<file path="src/rtl/mem_port_arbiter_pkg.sv">
// Shared types and the round-robin decision for the two-port RAM arbiter.
package ArbPkg;

  typedef enum logic [1:0] {
    ArbIdle   = 2'd0,
    ArbServe0 = 2'd1,
    ArbServe1 = 2'd2
  } arb_state_t;

  localparam logic Port0 = 1'b0;
  localparam logic Port1 = 1'b1;

  // Next owner: a sole requester wins; on a tie the port not served last wins.
  function automatic arb_state_t rr_pick(input logic req0, input logic req1,
                                         input logic last_port);
    if (req0 && req1) return (last_port == Port0) ? ArbServe1 : ArbServe0;
    else if (req0)    return ArbServe0;
    else if (req1)    return ArbServe1;
    else              return ArbIdle;
  endfunction

endpackage

</file>
<file path="src/rtl/mem_port_arbiter.sv">
// Two-port arbiter in front of the single-port unified RAM: registered
// round-robin ownership with a bounded burst lock and registered read return.
module mem_port_arbiter
  import ArbPkg::*;
#(
  parameter int ADDR_W    = 32,
  parameter int DATA_W    = 32,
  parameter int MAX_BURST = 8
) (
  input  logic              clk,
  input  logic              reset,
  input  logic              req0,
  input  logic              lock0,
  input  logic              we0,
  input  logic [ADDR_W-1:0] addr0,
  input  logic [DATA_W-1:0] wdata0,
  output logic              gnt0,
  output logic [DATA_W-1:0] rdata0,
  output logic              rvalid0,
  input  logic              req1,
  input  logic              lock1,
  input  logic              we1,
  input  logic [ADDR_W-1:0] addr1,
  input  logic [DATA_W-1:0] wdata1,
  output logic              gnt1,
  output logic [DATA_W-1:0] rdata1,
  output logic              rvalid1,
  output logic [ADDR_W-1:0] ram_addr,
  output logic              ram_we,
  output logic [DATA_W-1:0] ram_wdata,
  input  logic [DATA_W-1:0] ram_rdata
);

  localparam int CNT_W = (MAX_BURST > 1) ? $clog2(MAX_BURST) : 1;
  localparam logic [CNT_W-1:0] BURST_MAX = CNT_W'(MAX_BURST - 1);

  arb_state_t       state;
  logic [CNT_W-1:0] burst_cnt;
  logic             last_port;

  assign gnt0 = (state == ArbServe0) && req0;
  assign gnt1 = (state == ArbServe1) && req1;

  // Ownership FSM, burst counter and round-robin pointer.
  always_ff @(posedge clk) begin
    if (reset) begin
      state     <= ArbIdle;
      burst_cnt <= '0;
      last_port <= Port1;
    end else begin
      case (state)
        ArbIdle: state <= rr_pick(req0, req1, last_port);
        ArbServe0: begin
          if (gnt0) begin
            last_port <= Port0;
            if (lock0 && (!req1 || burst_cnt < BURST_MAX)) begin
              if (burst_cnt != BURST_MAX) burst_cnt <= burst_cnt + 1'b1;
            end else begin
              state     <= rr_pick(req0, req1, Port0);
              burst_cnt <= '0;
            end
          end else begin
            state     <= rr_pick(req0, req1, last_port);
            burst_cnt <= '0;
          end
        end
        ArbServe1: begin
          if (gnt1) begin
            last_port <= Port1;
            if (lock1 && (!req0 || burst_cnt < BURST_MAX)) begin
              if (burst_cnt != BURST_MAX) burst_cnt <= burst_cnt + 1'b1;
            end else begin
              state     <= rr_pick(req0, req1, Port1);
              burst_cnt <= '0;
            end
          end else begin
            state     <= rr_pick(req0, req1, last_port);
            burst_cnt <= '0;
          end
        end
        default: begin
          state     <= ArbIdle;
          burst_cnt <= '0;
        end
      endcase
    end
  end

  // RAM drive follows the current owner; idle drives zeros.
  always_comb begin
    ram_addr  = '0;
    ram_wdata = '0;
    ram_we    = 1'b0;
    case (state)
      ArbServe0: begin
        ram_addr  = addr0;
        ram_wdata = wdata0;
        ram_we    = gnt0 & we0;
      end
      ArbServe1: begin
        ram_addr  = addr1;
        ram_wdata = wdata1;
        ram_we    = gnt1 & we1;
      end
      default: ;
    endcase
  end

  // Registered read return: one-cycle rvalid pulse, rdata held until next read.
  always_ff @(posedge clk) begin
    if (reset) begin
      rvalid0 <= 1'b0;
      rvalid1 <= 1'b0;
      rdata0  <= '0;
      rdata1  <= '0;
    end else begin
      rvalid0 <= gnt0 & ~we0;
      rvalid1 <= gnt1 & ~we1;
      if (gnt0 && !we0) rdata0 <= ram_rdata;
      if (gnt1 && !we1) rdata1 <= ram_rdata;
    end
  end

endmodule

</file>
<file path="config.mk">
export PLATFORM = asap7
export DESIGN_NAME = mem_port_arbiter
export DESIGN_NICKNAME = d
export VERILOG_FILES = /design/src/rtl/mem_port_arbiter_pkg.sv /design/src/rtl/mem_port_arbiter.sv
export SDC_FILE = /design/constraint.sdc
export NUM_CORES = 1
export LEC_CHECK = 0
export ABC_AREA = 1
export BUFFER_PORTS_ARGS = -buffer_cell BUFx2_ASAP7_75t_R
export CORE_MARGIN = 3
export CORE_UTILIZATION = 44
export CORNER = WC
export CTS_BUF_LIST = BUFx8_ASAP7_75t_R BUFx16f_ASAP7_75t_R
export CTS_CLUSTER_DIAMETER = 25
export DETAILED_ROUTE_END_ITERATION = 10
export PLACE_DENSITY = 0.84
export SLEW_MARGIN = 20
export SYNTH_ARGS = -nofsm -noshare
export SYNTH_HDL_FRONTEND = slang
export SYNTH_SLANG_ARGS = --single-unit
export TNS_END_PERCENT = 1
</file>
<file path="constraint.sdc">
# times in ps, capacitances in fF
create_clock -name clk -period 469 [get_ports clk]
set_clock_uncertainty 10 [all_clocks]
set_input_delay 46.9 -clock clk [delete_from_list [all_inputs] [get_ports clk]]
set_output_delay 46.9 -clock clk [all_outputs]
set_load 2 [all_outputs]
</file>
After elaboration in Yosys (flattened, before gate mapping)
Cells that the tools add are included.
{"block": "classes", "n_addsub": 1, "n_lt_le_gt_ge": 1, "n_eq_ne": 7, "mux": 23, "n_bitwise": 6, "reduce_logical": 17}
{"op": "32-bit case mux with 2 select lines", "n": 2}
{"op": "2-bit two-way mux", "n": 10}
{"op": "3-bit two-way mux", "n": 5}
{"op": "3-bit != test (second input constant)", "n": 3}
{"op": "3-bit case mux with 3 select lines", "n": 1}
{"op": "1-bit logical AND", "n": 7}
{"op": "2-bit case mux with 3 select lines", "n": 1}
{"op": "1-bit bitwise AND", "n": 4}
{"op": "1-bit logical NOT", "n": 4}
{"op": "2-bit != test (second input constant)", "n": 2}
{"op": "1-bit case mux with 2 select lines", "n": 2}
{"op": "3-bit by 1-bit adder with 3-bit output (second input constant)", "n": 1}
{"op": "3-bit < comparator (second input constant)", "n": 1}
{"op": "3-bit AND reduction", "n": 1}
{"op": "2-bit by 1-bit == test with 1-bit output (second input constant)", "n": 1}
{"op": "2-bit == test (second input constant)", "n": 1}
{"op": "2-bit logical NOT", "n": 1}
{"op": "1-bit logical OR", "n": 2}
{"op": "1-bit two-way mux", "n": 2}
{"op": "1-bit inverter", "n": 2}
{"op": "2-bit AND reduction", "n": 1}
{"op": "2-bit nonzero test", "n": 1}
{"block": "totals", "regBits": 72, "input_bits": 168, "out_inout_bits": 133, "wordCells": 62}

Longest topological paths before layout
Gate-level depths: netlist of the first run.
{"block": "logic_depth", "depth_word": 6, "ltp_mapped": 6, "depth_no_buf": 6}

Worst setup path after synthesis of the first run
No wires, ideal clock.
{"block": "synth_timing", "path_type": "register to output", "start": "reg state[1]", "end": "out ram_addr[0]", "arrival_ps": 319.9, "required_ps": 412.1, "setup_slack_ps": 92.2, "stages_incl_launch_ff": 6, "path_buffers": 2, "path_cell_list": "DFFHQNx1 > INVx2 > NOR2x1 > BUFx2 > BUFx2 > AO22x1"}
{"block": "synth_via", "elab_chain_len": 2, "word_cells_on_any_way": 3, "cone_classes": "eq/ne (2); mux (1)"}
{"element": "start, declared", "line": "mem_port_arbiter.sv:37", "text": "arb_state_t state;"}
{"element": "start signal, assigned", "line": "mem_port_arbiter.sv:47", "text": "state <= ArbIdle;"}
{"element": "start signal, assigned", "line": "mem_port_arbiter.sv:52", "text": "ArbIdle: state <= rr_pick(req0, req1, last_port);"}
{"element": "start signal, assigned", "line": "mem_port_arbiter.sv:59", "text": "state <= rr_pick(req0, req1, Port0);"}
{"element": "2-bit == test or 2-bit by 1-bit == test with 1-bit output (tied branches)", "line": "mem_port_arbiter.sv:94", "text": "case (state)"}
{"element": "32-bit case mux with 2 select lines *", "line": "mem_port_arbiter.sv:94"}
{"element": "end, declared", "line": "mem_port_arbiter.sv:28", "text": "output logic [ADDR_W-1:0] ram_addr,"}
Mark *: on every way between the ends. The rest lies on a longest branch, timed or not.

Worst setup path in the final report of the first run
{"block": "layout_timing", "start": "reg state[0]", "end": "out ram_addr[18]"}
Same word-level chain as after synthesis.

==> metrics.md, run 1 <==
| Metric | Value |
|---|---|
| Via total after detailed routing | 5339 |
| Residual DRC | 0 |
| WHS | 1.17 ps |
| Final critical-path setup slack | 15.0 ps |
| Unique masters post-synth | 22 |
| Share of power burned in combinational logic | 0.251 |
| Worst supply voltage drop on vdd | 2400 uV |
| Share of power burned in the clock network | 0.322 |
| Placed Instance Area | 78.6 sq um |
| Hold Path Stages | 3 |
| Ratio of final minimum period to clock period | 0.968 |
| Filler cells | 586 |
| Seq pwr share | 0.427 |
| Clock latency on the worst-skew pair | 74 ps |
| Leakage power total | 1100 nW |
| P_sw | 0.100 mW |
| Synthesis Warnings | 1 |
| Endpoint arrival time on the critical path | 397 ps |
| Master cell of the clock root buffer | BUFx8 |
| Initial Utilization | 0.451 |
| DP Worst Slack | 48.4 ps |
| Number of cells produced by synthesis | 419 |
| Minimum clock period after layout | 454 ps |
| Per-cell routed wire length | 2.86 um |
| Cell area after layout | 83.3 sq um |
| Number of cell instances on the worst register-to-register path | 6 |
| Required arrival time at the worst endpoint | 412 ps |
| Proportion of synthesized chip area in sequential cells | 0.373 |
| DRT iter0 DRCs | 117 |
| Height of the chip | 17.3 um |
| Overall die area | 300 sq um |
| Total detailed-routing wirelength | 2350 um |
| Register-to-register path setup slack | 45 ps |
| Finish-stage setup viols | 0 |
| Share of Yosys cell area claimed by the top area cell type | 0.373 |
| Number of storage elements in the synthesis netlist | 72 |
| Longest Clk Path Bufs | 2 |
| Final core area utilization | 0.667 |
| Top cells by area, synth | DFFHQNx1, AO22x1, AOI211x1 |
| Boundary pin count | 301 |
| NumNets Final | 903 |
| Antenna Diode Count | 0 |
| Power Total | 0.362 mW |
| Post-Syn Area | 56.4 sq um |
| Maximum number of pins on one net before global-route repair | 45 |
| Highest net fanout along the worst path | 31 |
| Pwr/cell area | 4340 nW/um^2 |
| RSZ-0062 raised after global routing | no |
| H-Tree Depth | 3 |
| Pins Over Slew Limit | 0 |
| Most common cell after layout, fill and taps aside | BUFx2 |
| Endpoint kind of the worst setup timing path | output pin |
| Class of the most critical hold timing path | input port to flop |
| Asr flop ratio synth | 0 |
| CTS clk-pin slew, worst paths | 22 ps |
| # Max-Cap Violations | 0 |
| Switching portion of total power | 0.278 |
| Worst Max-Slew Pin Slew | 235 ps |
| Layout area overhead | 47.8% |
| RD Place Congestion | 0.588 |
| Final setup TNS | 0 ps |
| Floorplan die width | 17.3 um |
| Most instantiated flip-flop cell in the synthesis netlist | DFFHQNx1 |
| Fraction of final layout cells sized beyond drive strength 1 | 0.496 |
| Non-filler cells, final | 822 |
| Total count of hold-check failures in the final report | 0 |
| Global-route total usage across every layer | 0.0895 |
| Router iterations before antenna repair | 3 |
| Number of cells on the critical path | 5 |
| HPWL after detailed placement | 2020 um |
| P_int | 0.260 mW |
| CP max-delay cell | DFFHQNx1 |
| Cells after DPL | 775 |
| Cell breakdown of the critical path | INVx2 > NOR2x1 > BUFx3 > AO22x1 > BUFx2 |
| Relative slew slack | 0.267 |
| Most frequent cells in the layout | BUFx2, DFFHQNx1, INVx1 |
| Placeable Area | 125 sq um |
| CTS tree | built |
| Number of port buffers | 300 |
| First-pass GRT wire length | 3270 um |
| Highest clock rate | 2200 MHz |
| Status | finished, final reports clean |
| Critical Setup Path Class | flop to output pin |
| Avg Vias per Cell | 6.50 |
| Row Count | 41 |
| Total congestion overflow | 0 |
| Largest area contributor in the synthesized netlist | DFFHQNx1 |
| Top Family by Delay on Critical Path | buffers and inverters |
| Syn avg cell area | 0.134 sq um |
| Critical Path Start Type | flop |
| Sink count of the clock tree | 72 |
| Number of buffers created by CTS | 9 |
| Number of nets in the synthesized netlist | 587 |
| Worst path max stage delay | 89 ps |
| Number of nets still failing antenna checks after routing | 0 |
| Number of buffer and inverter instances along the worst setup path | 3 |
| Vias in the first global route | 5062 |
## layer usage
metal,vias up,GRT usage,wire [um]
M5,0,0.0527,237
M4,171,0.108,606
M7,-,0,0
M3,503,0.148,889
M1,2067,-,-
M2,2598,0.142,620
M6,0,0,0
## final timing paths
kind | endpoint | startpoint
setup / recovery | ram_addr[18] | state[0]
hold / removal | rdata0[1] | ram_rdata[1]
setup reg to reg | rdata0[1] | state[0]
hold reg to reg | rdata1[6] | rdata1[6]
## flip-flops by register name, indices dropped and copies added (netlist names)
signal     flops
rdata0        32
last_port      1
rvalid0        1
rvalid1        1
rdata1        32
burst_cnt      3
state          2
## power groups by stage
stage / combinational, mW / clock (mW) / sequential (mW)
2_1_floorplan: 0.0442 / 0 / 0.159
3_3_place_gp: 0.0855 / 0 / 0.159
3_5_place_dp: 0.0867 / 0 / 0.159
4_1_cts: 0.0907 / 0.118 / 0.154
5_1_grt: 0.0952 / 0.122 / 0.155
6_report: 0.0906 / 0.117 / 0.154
## cell usage after synthesis (all sizes together) (2+ instances only)
cell	count
DFFHQN	72
OR3	4
AOI211	32
AO22	64
NAND2	3
OR4	2
NAND3	3
AOI21	39
AND3	2
BUF	39
OA21	2
AO21	3
OAI21	35
NOR2	44
INV	73
## repair_timing
action	CTS	global route
hold buffers	24	4
gates resized for setup	6	2
endpoints found under the setup margin	65	12
setup buffers	3	0
hold endpoints to repair	32	5
## worst register-to-register path: cells and delay by family, from the launching register on
family / cells / stage delay, ps
DFF: 1 / 89
buffers and inverters: 3 / 159
and+or+nand+nor: 1 / 111
AOI/OAI and AO/OA: 2 / 48
## layout make-up
cell class | instances | area, sq um | share of cell area
multi-input cells | 235 | 28.8 | 0.345
repair buffers | 344 | 25.6 | 0.308
flip-flops and latches | 72 | 21.0 | 0.252
inverters | 73 | 3.25 | 0.0390
well taps | 82 | 2.39 | 0.0287
clock buffers | 10 | 1.90 | 0.0228
clock inverters | 6 | 0.365 | 0.00438
## cell families (layout without fill, tap and decap cells)
| kind of cell | after synthesis | after routing | synth area share |
|---|---|---|---|
| AO/OA/AOI/OAI | 176 | 176 | 0.412 |
| buffers and inverters | 112 | 433 | 0.118 |
| flip-flops | 72 | 72 | 0.373 |
| AND/OR/NAND/NOR | 58 | 58 | 0.0944 |
| XOR/XNOR | 1 | 1 | 0.00285 |
(Power assumes the default switching activity.)
==> run 2, diff against run 1 <==
--- a/config.mk
+++ b/config.mk
@@ -8,12 +8,12 @@
 export ABC_AREA = 1
 export BUFFER_PORTS_ARGS = -buffer_cell BUFx2_ASAP7_75t_R
 export CORE_MARGIN = 3
-export CORE_UTILIZATION = 44
+export CORE_UTILIZATION = 35
 export CORNER = WC
 export CTS_BUF_LIST = BUFx8_ASAP7_75t_R BUFx16f_ASAP7_75t_R
 export CTS_CLUSTER_DIAMETER = 25
 export DETAILED_ROUTE_END_ITERATION = 10
-export PLACE_DENSITY = 0.84
+export PLACE_DENSITY = 0.7
 export SLEW_MARGIN = 20
 export SYNTH_ARGS = -nofsm -noshare
 export SYNTH_HDL_FRONTEND = slang
==> metrics.md, run 2 (synthesized netlist as in run 1, its figures left out) <==
| Metric | Value |
|---|---|
| Status | finished, final reports clean |
| Largest registers | rdata0 x32, rdata1 x32, burst_cnt x3 |
| Endpoint arrival time on the critical path | 392 ps |
| Critical Setup Path Class | flop to output pin |
| Register-to-register path setup slack | 57 ps |
| Placed Instance Area | 78.4 sq um |
| Worst hold path startpoint | req1 |
| First-pass GRT wire length | 3330 um |
| Minimum clock period after layout | 449 ps |
| Number of buffers created by CTS | 9 |
| Global-route total usage across every layer | 0.0791 |
| # Max-Cap Violations | 0 |
| Cells after DPL | 781 |
| Endpoint kind of the worst setup timing path | output pin |
| Floorplan die width | 18.7 um |
| Highest net fanout along the worst path | 32 |
| End of the worst register-to-register path | rdata0[15] |
| Router iterations before antenna repair | 3 |
| NumNets Final | 907 |
| Master cell of the clock root buffer | BUFx8 |
| Pwr/cell area | 4500 nW/um^2 |
| Placeable Area | 157 sq um |
| Required arrival time at the worst endpoint | 412 ps |
| Final setup TNS | 0 ps |
| Initial Utilization | 0.359 |
| Share of power burned in the clock network | 0.351 |
| CP max-delay cell | DFFHQNx1 |
| Share of power burned in combinational logic | 0.242 |
| Launch instance of the worst register-to-register path | state[0] |
| Start point of the critical path | state[1] |
| Leakage power total | 1110 nW |
| Cell breakdown of the critical path | INVx2 > NOR2x2 > BUFx10 > AO22x1 > BUFx2 |
| Boundary pin count | 301 |
| Number of buffer and inverter instances along the worst setup path | 3 |
| CTS tree | built |
| Number of port buffers | 300 |
| Seq pwr share | 0.407 |
| Most common cell after layout, fill and taps aside | BUFx2 |
| Finish-stage setup viols | 0 |
| Class of the most critical hold timing path | input port to flop |
| Height of the chip | 18.7 um |
| Switching portion of total power | 0.276 |
| Vias in the first global route | 5175 |
| Avg Vias per Cell | 6.36 |
| Highest clock rate | 2230 MHz |
| P_int | 0.273 mW |
| Antenna Diode Count | 0 |
| Fraction of final layout cells sized beyond drive strength 1 | 0.499 |
| Per-cell routed wire length | 2.88 um |
| Longest Clk Path Bufs | 2 |
| Number of cell instances on the worst register-to-register path | 6 |
| Filler cells | 809 |
| HPWL after detailed placement | 2070 um |
| Non-filler cells, final | 836 |
| RSZ-0062 raised after global routing | no |
| Worst hold path endpoint | state[1] |
| Most frequent cells in the layout | BUFx2, DFFHQNx1, INVx1 |
| H-Tree Depth | 3 |
| Clock latency on the worst-skew pair | 75 ps |
| Total count of hold-check failures in the final report | 0 |
| Overall die area | 349 sq um |
| Power Total | 0.379 mW |
| Hold Path Stages | 3 |
| Worst path max stage delay | 88 ps |
| DRT iter0 DRCs | 109 |
| Sink count of the clock tree | 72 |
| Relative slew slack | 0.255 |
| WHS | 16.8 ps |
| Number of nets still failing antenna checks after routing | 0 |
| RD Place Congestion | 0.613 |
| Pins Over Slew Limit | 0 |
| Row Count | 46 |
| Residual DRC | 0 |
| Via total after detailed routing | 5318 |
| Critical Path Start Type | flop |
| Layout area overhead | 49.4% |
| Cell area after layout | 84.2 sq um |
| Maximum number of pins on one net before global-route repair | 65 |
| P_sw | 0.104 mW |
| Worst supply voltage drop on vdd | 1700 uV |
| Ratio of final minimum period to clock period | 0.958 |
| CTS clk-pin slew, worst paths | 23 ps |
| Top Family by Delay on Critical Path | buffers and inverters |
| Worst Max-Slew Pin Slew | 238 ps |
| Total congestion overflow | 0 |
| Total detailed-routing wirelength | 2410 um |
[run 2: layout make-up]
type	count	area, sq um	share of cell area
Tap cell	92	2.68	0.0319
Inverter	73	3.25	0.0386
Timing Repair Buffer	348	25.8	0.307
Clock inverter	5	0.408	0.00485
Multi-Input combinational cell	235	28.8	0.342
Sequential cell	72	21.0	0.249
Clock buffer	11	2.22	0.0263
[run 2: layer usage]
metal / wire length, um / global-route usage / up-vias / share of wire
M1: - / - / 2075 / -
M2: 680 / 0.128 / 2650 / 0.28
M3: 937 / 0.139 / 439 / 0.39
M4: 515 / 0.0813 / 154 / 0.21
M5: 273 / 0.0462 / 0 / 0.11
M6: 0 / 0 / 0 / 0
M7: 0 / 0 / - / 0
[run 2: power groups by stage]
stage | logic [mW] | registers, mW | clock network [mW]
floorplan | 0.0442 | 0.159 | 0
global placement | 0.0858 | 0.159 | 0
detailed placement | 0.0866 | 0.159 | 0
CTS | 0.0915 | 0.154 | 0.135
global route | 0.0969 | 0.154 | 0.139
finish | 0.0917 | 0.154 | 0.133
[run 2: how the worst max path moves through the flow]
stage / slack [ps] / endpoint / cells after the start
floorplan: 92 / ram_addr[0] / 5
global placement: 72 / ram_addr[30] / 5
detailed placement: 64 / ram_addr[26] / 5
CTS: 0.4 / ram_addr[26] / 5
global route: 9 / ram_addr[25] / 5
finish: 20 / ram_addr[25] / 5
[run 2: metrics by stage]
stage / setup slack [ps] / utilization
2_1_floorplan: 92.2 / -
3_3_place_gp: 72.2 / 0.500
3_5_place_dp: 63.6 / 0.500
4_1_cts: 0.449 / 0.533
5_1_grt: 8.72 / 0.536
6_report: 19.8 / 0.536
[run 2: what timing repair did]
item | CTS | global route
hold endpoints to repair | 62 | 0
resized for setup | 2 | 7
setup buffers | 4 | 2
cloned | 0 | 1
hold buffers | 32 | 0
pin swaps | 0 | 0
setup endpoints to repair | 64 | 64
[run 2: tightest hold or removal path: stages]
cell	delay, ps
BUFx2	33
NAND3x1	26
AOI21x1	15
==> run 3, diff against run 2 <==
--- a/config.mk
+++ b/config.mk
@@ -7,12 +7,12 @@
 export LEC_CHECK = 0
 export ABC_AREA = 1
 export BUFFER_PORTS_ARGS = -buffer_cell BUFx2_ASAP7_75t_R
-export CORE_MARGIN = 3
 export CORE_UTILIZATION = 35
 export CORNER = WC
 export CTS_BUF_LIST = BUFx8_ASAP7_75t_R BUFx16f_ASAP7_75t_R
 export CTS_CLUSTER_DIAMETER = 25
 export DETAILED_ROUTE_END_ITERATION = 10
+export GPL_TIMING_DRIVEN = 0
 export PLACE_DENSITY = 0.7
 export SLEW_MARGIN = 20
 export SYNTH_ARGS = -nofsm -noshare
==> constraint.sdc (replaced) <==
# times in ps, capacitances in fF
create_clock -name clk -period 430 [get_ports clk]
set_clock_uncertainty 10 [all_clocks]
set_input_delay 43 -clock clk [delete_from_list [all_inputs] [get_ports clk]]
set_output_delay 43 -clock clk [all_outputs]
set_load 2 [all_outputs]
==> metrics.md, run 3 (synthesized netlist as in run 1, its figures left out) <==
| Metric | Value |
|---|---|
| Final critical-path setup slack | 3.83 ps |
| Launch instance of the worst register-to-register path | state[1] |
| HPWL after detailed placement | 1530 um |
| Leakage power total | 1420 nW |
| Register-to-register path setup slack | 17 ps |
| Total congestion overflow | 0 |
| Antenna Diode Count | 0 |
| Avg Vias per Cell | 6.31 |
| Residual DRC | 0 |
| Number of nets still failing antenna checks after routing | 0 |
| Number of cell instances on the worst register-to-register path | 8 |
| Maximum number of pins on one net before global-route repair | 14 |
| Row Count | 46 |
| Number of port buffers | 299 |
| RSZ-0062 raised after global routing | yes |
| CTS clk-pin slew, worst paths | 23 ps |
| NumNets Final | 944 |
| Total detailed-routing wirelength | 1940 um |
| Endpoint kind of the worst setup timing path | output pin |
| Worst supply voltage drop on vdd | 1750 uV |
| End of the worst register-to-register path | rdata0[0] |
| Via total after detailed routing | 5511 |
| Critical Path Start Type | flop |
| Sink count of the clock tree | 72 |
| Most frequent cells in the layout | BUFx2, DFFHQNx1, INVx1 |
| Share of power burned in the clock network | 0.331 |
| Router iterations before antenna repair | 4 |
| Largest registers | rdata0 x32, rdata1 x32, burst_cnt x3 |
| Hold Path Stages | 4 |
| Critical Setup Path Class | flop to output pin |
| Endpoint arrival time on the critical path | 373 ps |
| H-Tree Depth | 3 |
| Worst hold path endpoint | rdata1[5] |
| Height of the chip | 14.7 um |
| DP Worst Slack | -6.93 ps |
| Vias in the first global route | 5484 |
| CTS tree | built |
| Register cell area after layout | 21.0 sq um |
| Pwr/cell area | 4750 nW/um^2 |
| Number of buffers created by CTS | 9 |
| Per-cell routed wire length | 2.22 um |
| M2 wire length | 626 um |
| Required arrival time at the worst endpoint | 377 ps |
| P_sw | 0.120 mW |
| Worst hold path startpoint | reset |
| Ratio of final minimum period to clock period | 0.991 |
| Pins Over Slew Limit | 0 |
| Boundary pin count | 301 |
| Highest clock rate | 2350 MHz |
| Floorplan die width | 14.7 um |
| Clock latency on the worst-skew pair | 75 ps |
| Initial Utilization | 0.359 |
| Highest net fanout along the worst path | 3 |
| Most common cell after layout, fill and taps aside | BUFx2 |
| M4 wire length | 301 um |
| Switching portion of total power | 0.272 |
| Final core area utilization | 0.589 |
| Filler cells | 807 |
| Total count of hold-check failures in the final report | 0 |
| Share of power burned in combinational logic | 0.286 |
| Overall die area | 216 sq um |
| Longest Clk Path Bufs | 2 |
| Area occupied by multi-input gates | 29.3 sq um |
| Fraction of final layout cells sized beyond drive strength 1 | 0.570 |
| Global-route total usage across every layer | 0.102 |
| Routed wl M3 | 881 um |
| Layout area overhead | 64.0% |
| Master cell of the clock root buffer | BUFx8 |
| Seq pwr share | 0.383 |
| RD Place Congestion | 0.685 |
| Status | finished, final reports clean |
| Minimum clock period after layout | 426 ps |
| DRT iter0 DRCs | 143 |
| Class of the most critical hold timing path | input port to flop |
| Worst Max-Slew Pin Slew | 110 ps |
| Placeable Area | 157 sq um |
| Finish-stage setup viols | 0 |
| P_int | 0.318 mW |
| Relative slew slack | 0.657 |
| First-pass GRT wire length | 2780 um |
| # Max-Cap Violations | 0 |
-- run 3: per-layer routing --
| metal | vias to the layer above | GRT usage | part of all wire |
|---|---|---|---|
| M1 | 2149 | - | - |
| M2 | 2770 | 0.197 | 0.32 |
| M3 | 449 | 0.206 | 0.45 |
| M4 | 143 | 0.0560 | 0.16 |
| M5 | 0 | 0.0380 | 0.067 |
| M6 | 0 | 0 | 0 |
| M7 | - | 0 | 0 |
-- run 3: per-stage QoR --
| step | area, sq um | power [mW] | hold WS (ps) | setup TNS [ps] | instances |
|---|---|---|---|---|---|
| after floorplan | 56.4 | 0.222 | 42.3 | 0 | 419 |
| after global placement | 80.8 | 0.268 | 67.8 | 0 | 810 |
| after detailed placement | 80.8 | 0.269 | 68.4 | -13.0 | 810 |
| after CTS | 87.9 | 0.422 | 9.94 | -2.79 | 868 |
| after global routing | 92.4 | 0.451 | 11.5 | -277 | 873 |
| final | 92.4 | 0.439 | 10.1 | 0 | 873 |
-- run 3: area by class of cell --
class | count | share of cell area
clock inverter | 5 | 0.00647
sequential | 72 | 0.227
multi-input combinational | 235 | 0.318
buffer | 37 | 0.0530
clock buffer | 11 | 0.0240
timing repair buffer | 348 | 0.308
inverter | 73 | 0.0352
tap | 92 | 0.0290
-- run 3: worst max path at each step --
stage / start / end / slack [ps] / cells after the start
finish: state[0] / ram_we / 4 / 6
floorplan: state[1] / ram_addr[0] / 57 / 5
CTS: state[1] / ram_wdata[7] / -1 / 6
global route: state[0] / ram_we / -9 / 6
global placement: state[0] / ram_wdata[7] / 0.3 / 6
detailed placement: state[0] / ram_wdata[7] / -7 / 6
-- run 3: repair_timing --
action,CTS,global route
setup buffers,9,4
setup endpoints to repair,65,61
hold buffers,32,0
cloned,1,3
gates resized for setup,54,121
pin swaps,2,1
endpoints found under the hold margin,64,0
-- run 3: power groups by stage --
stage	sequential, mW	clock (mW)	combinational (mW)
after floorplan	0.173	0	0.0482
after global placement	0.174	0	0.0945
after detailed placement	0.174	0	0.0953
after CTS	0.168	0.147	0.107
after global routing	0.168	0.153	0.130
final	0.168	0.145	0.125
-- run 3: worst max-delay path, stage by stage, from the launching register on --
cell and delay [ps]:
DFFHQNx1 88, BUFx3 43, BUFx3 30, AND3x1 31, AO32x1 48, BUFx2 29
BUFx3 29
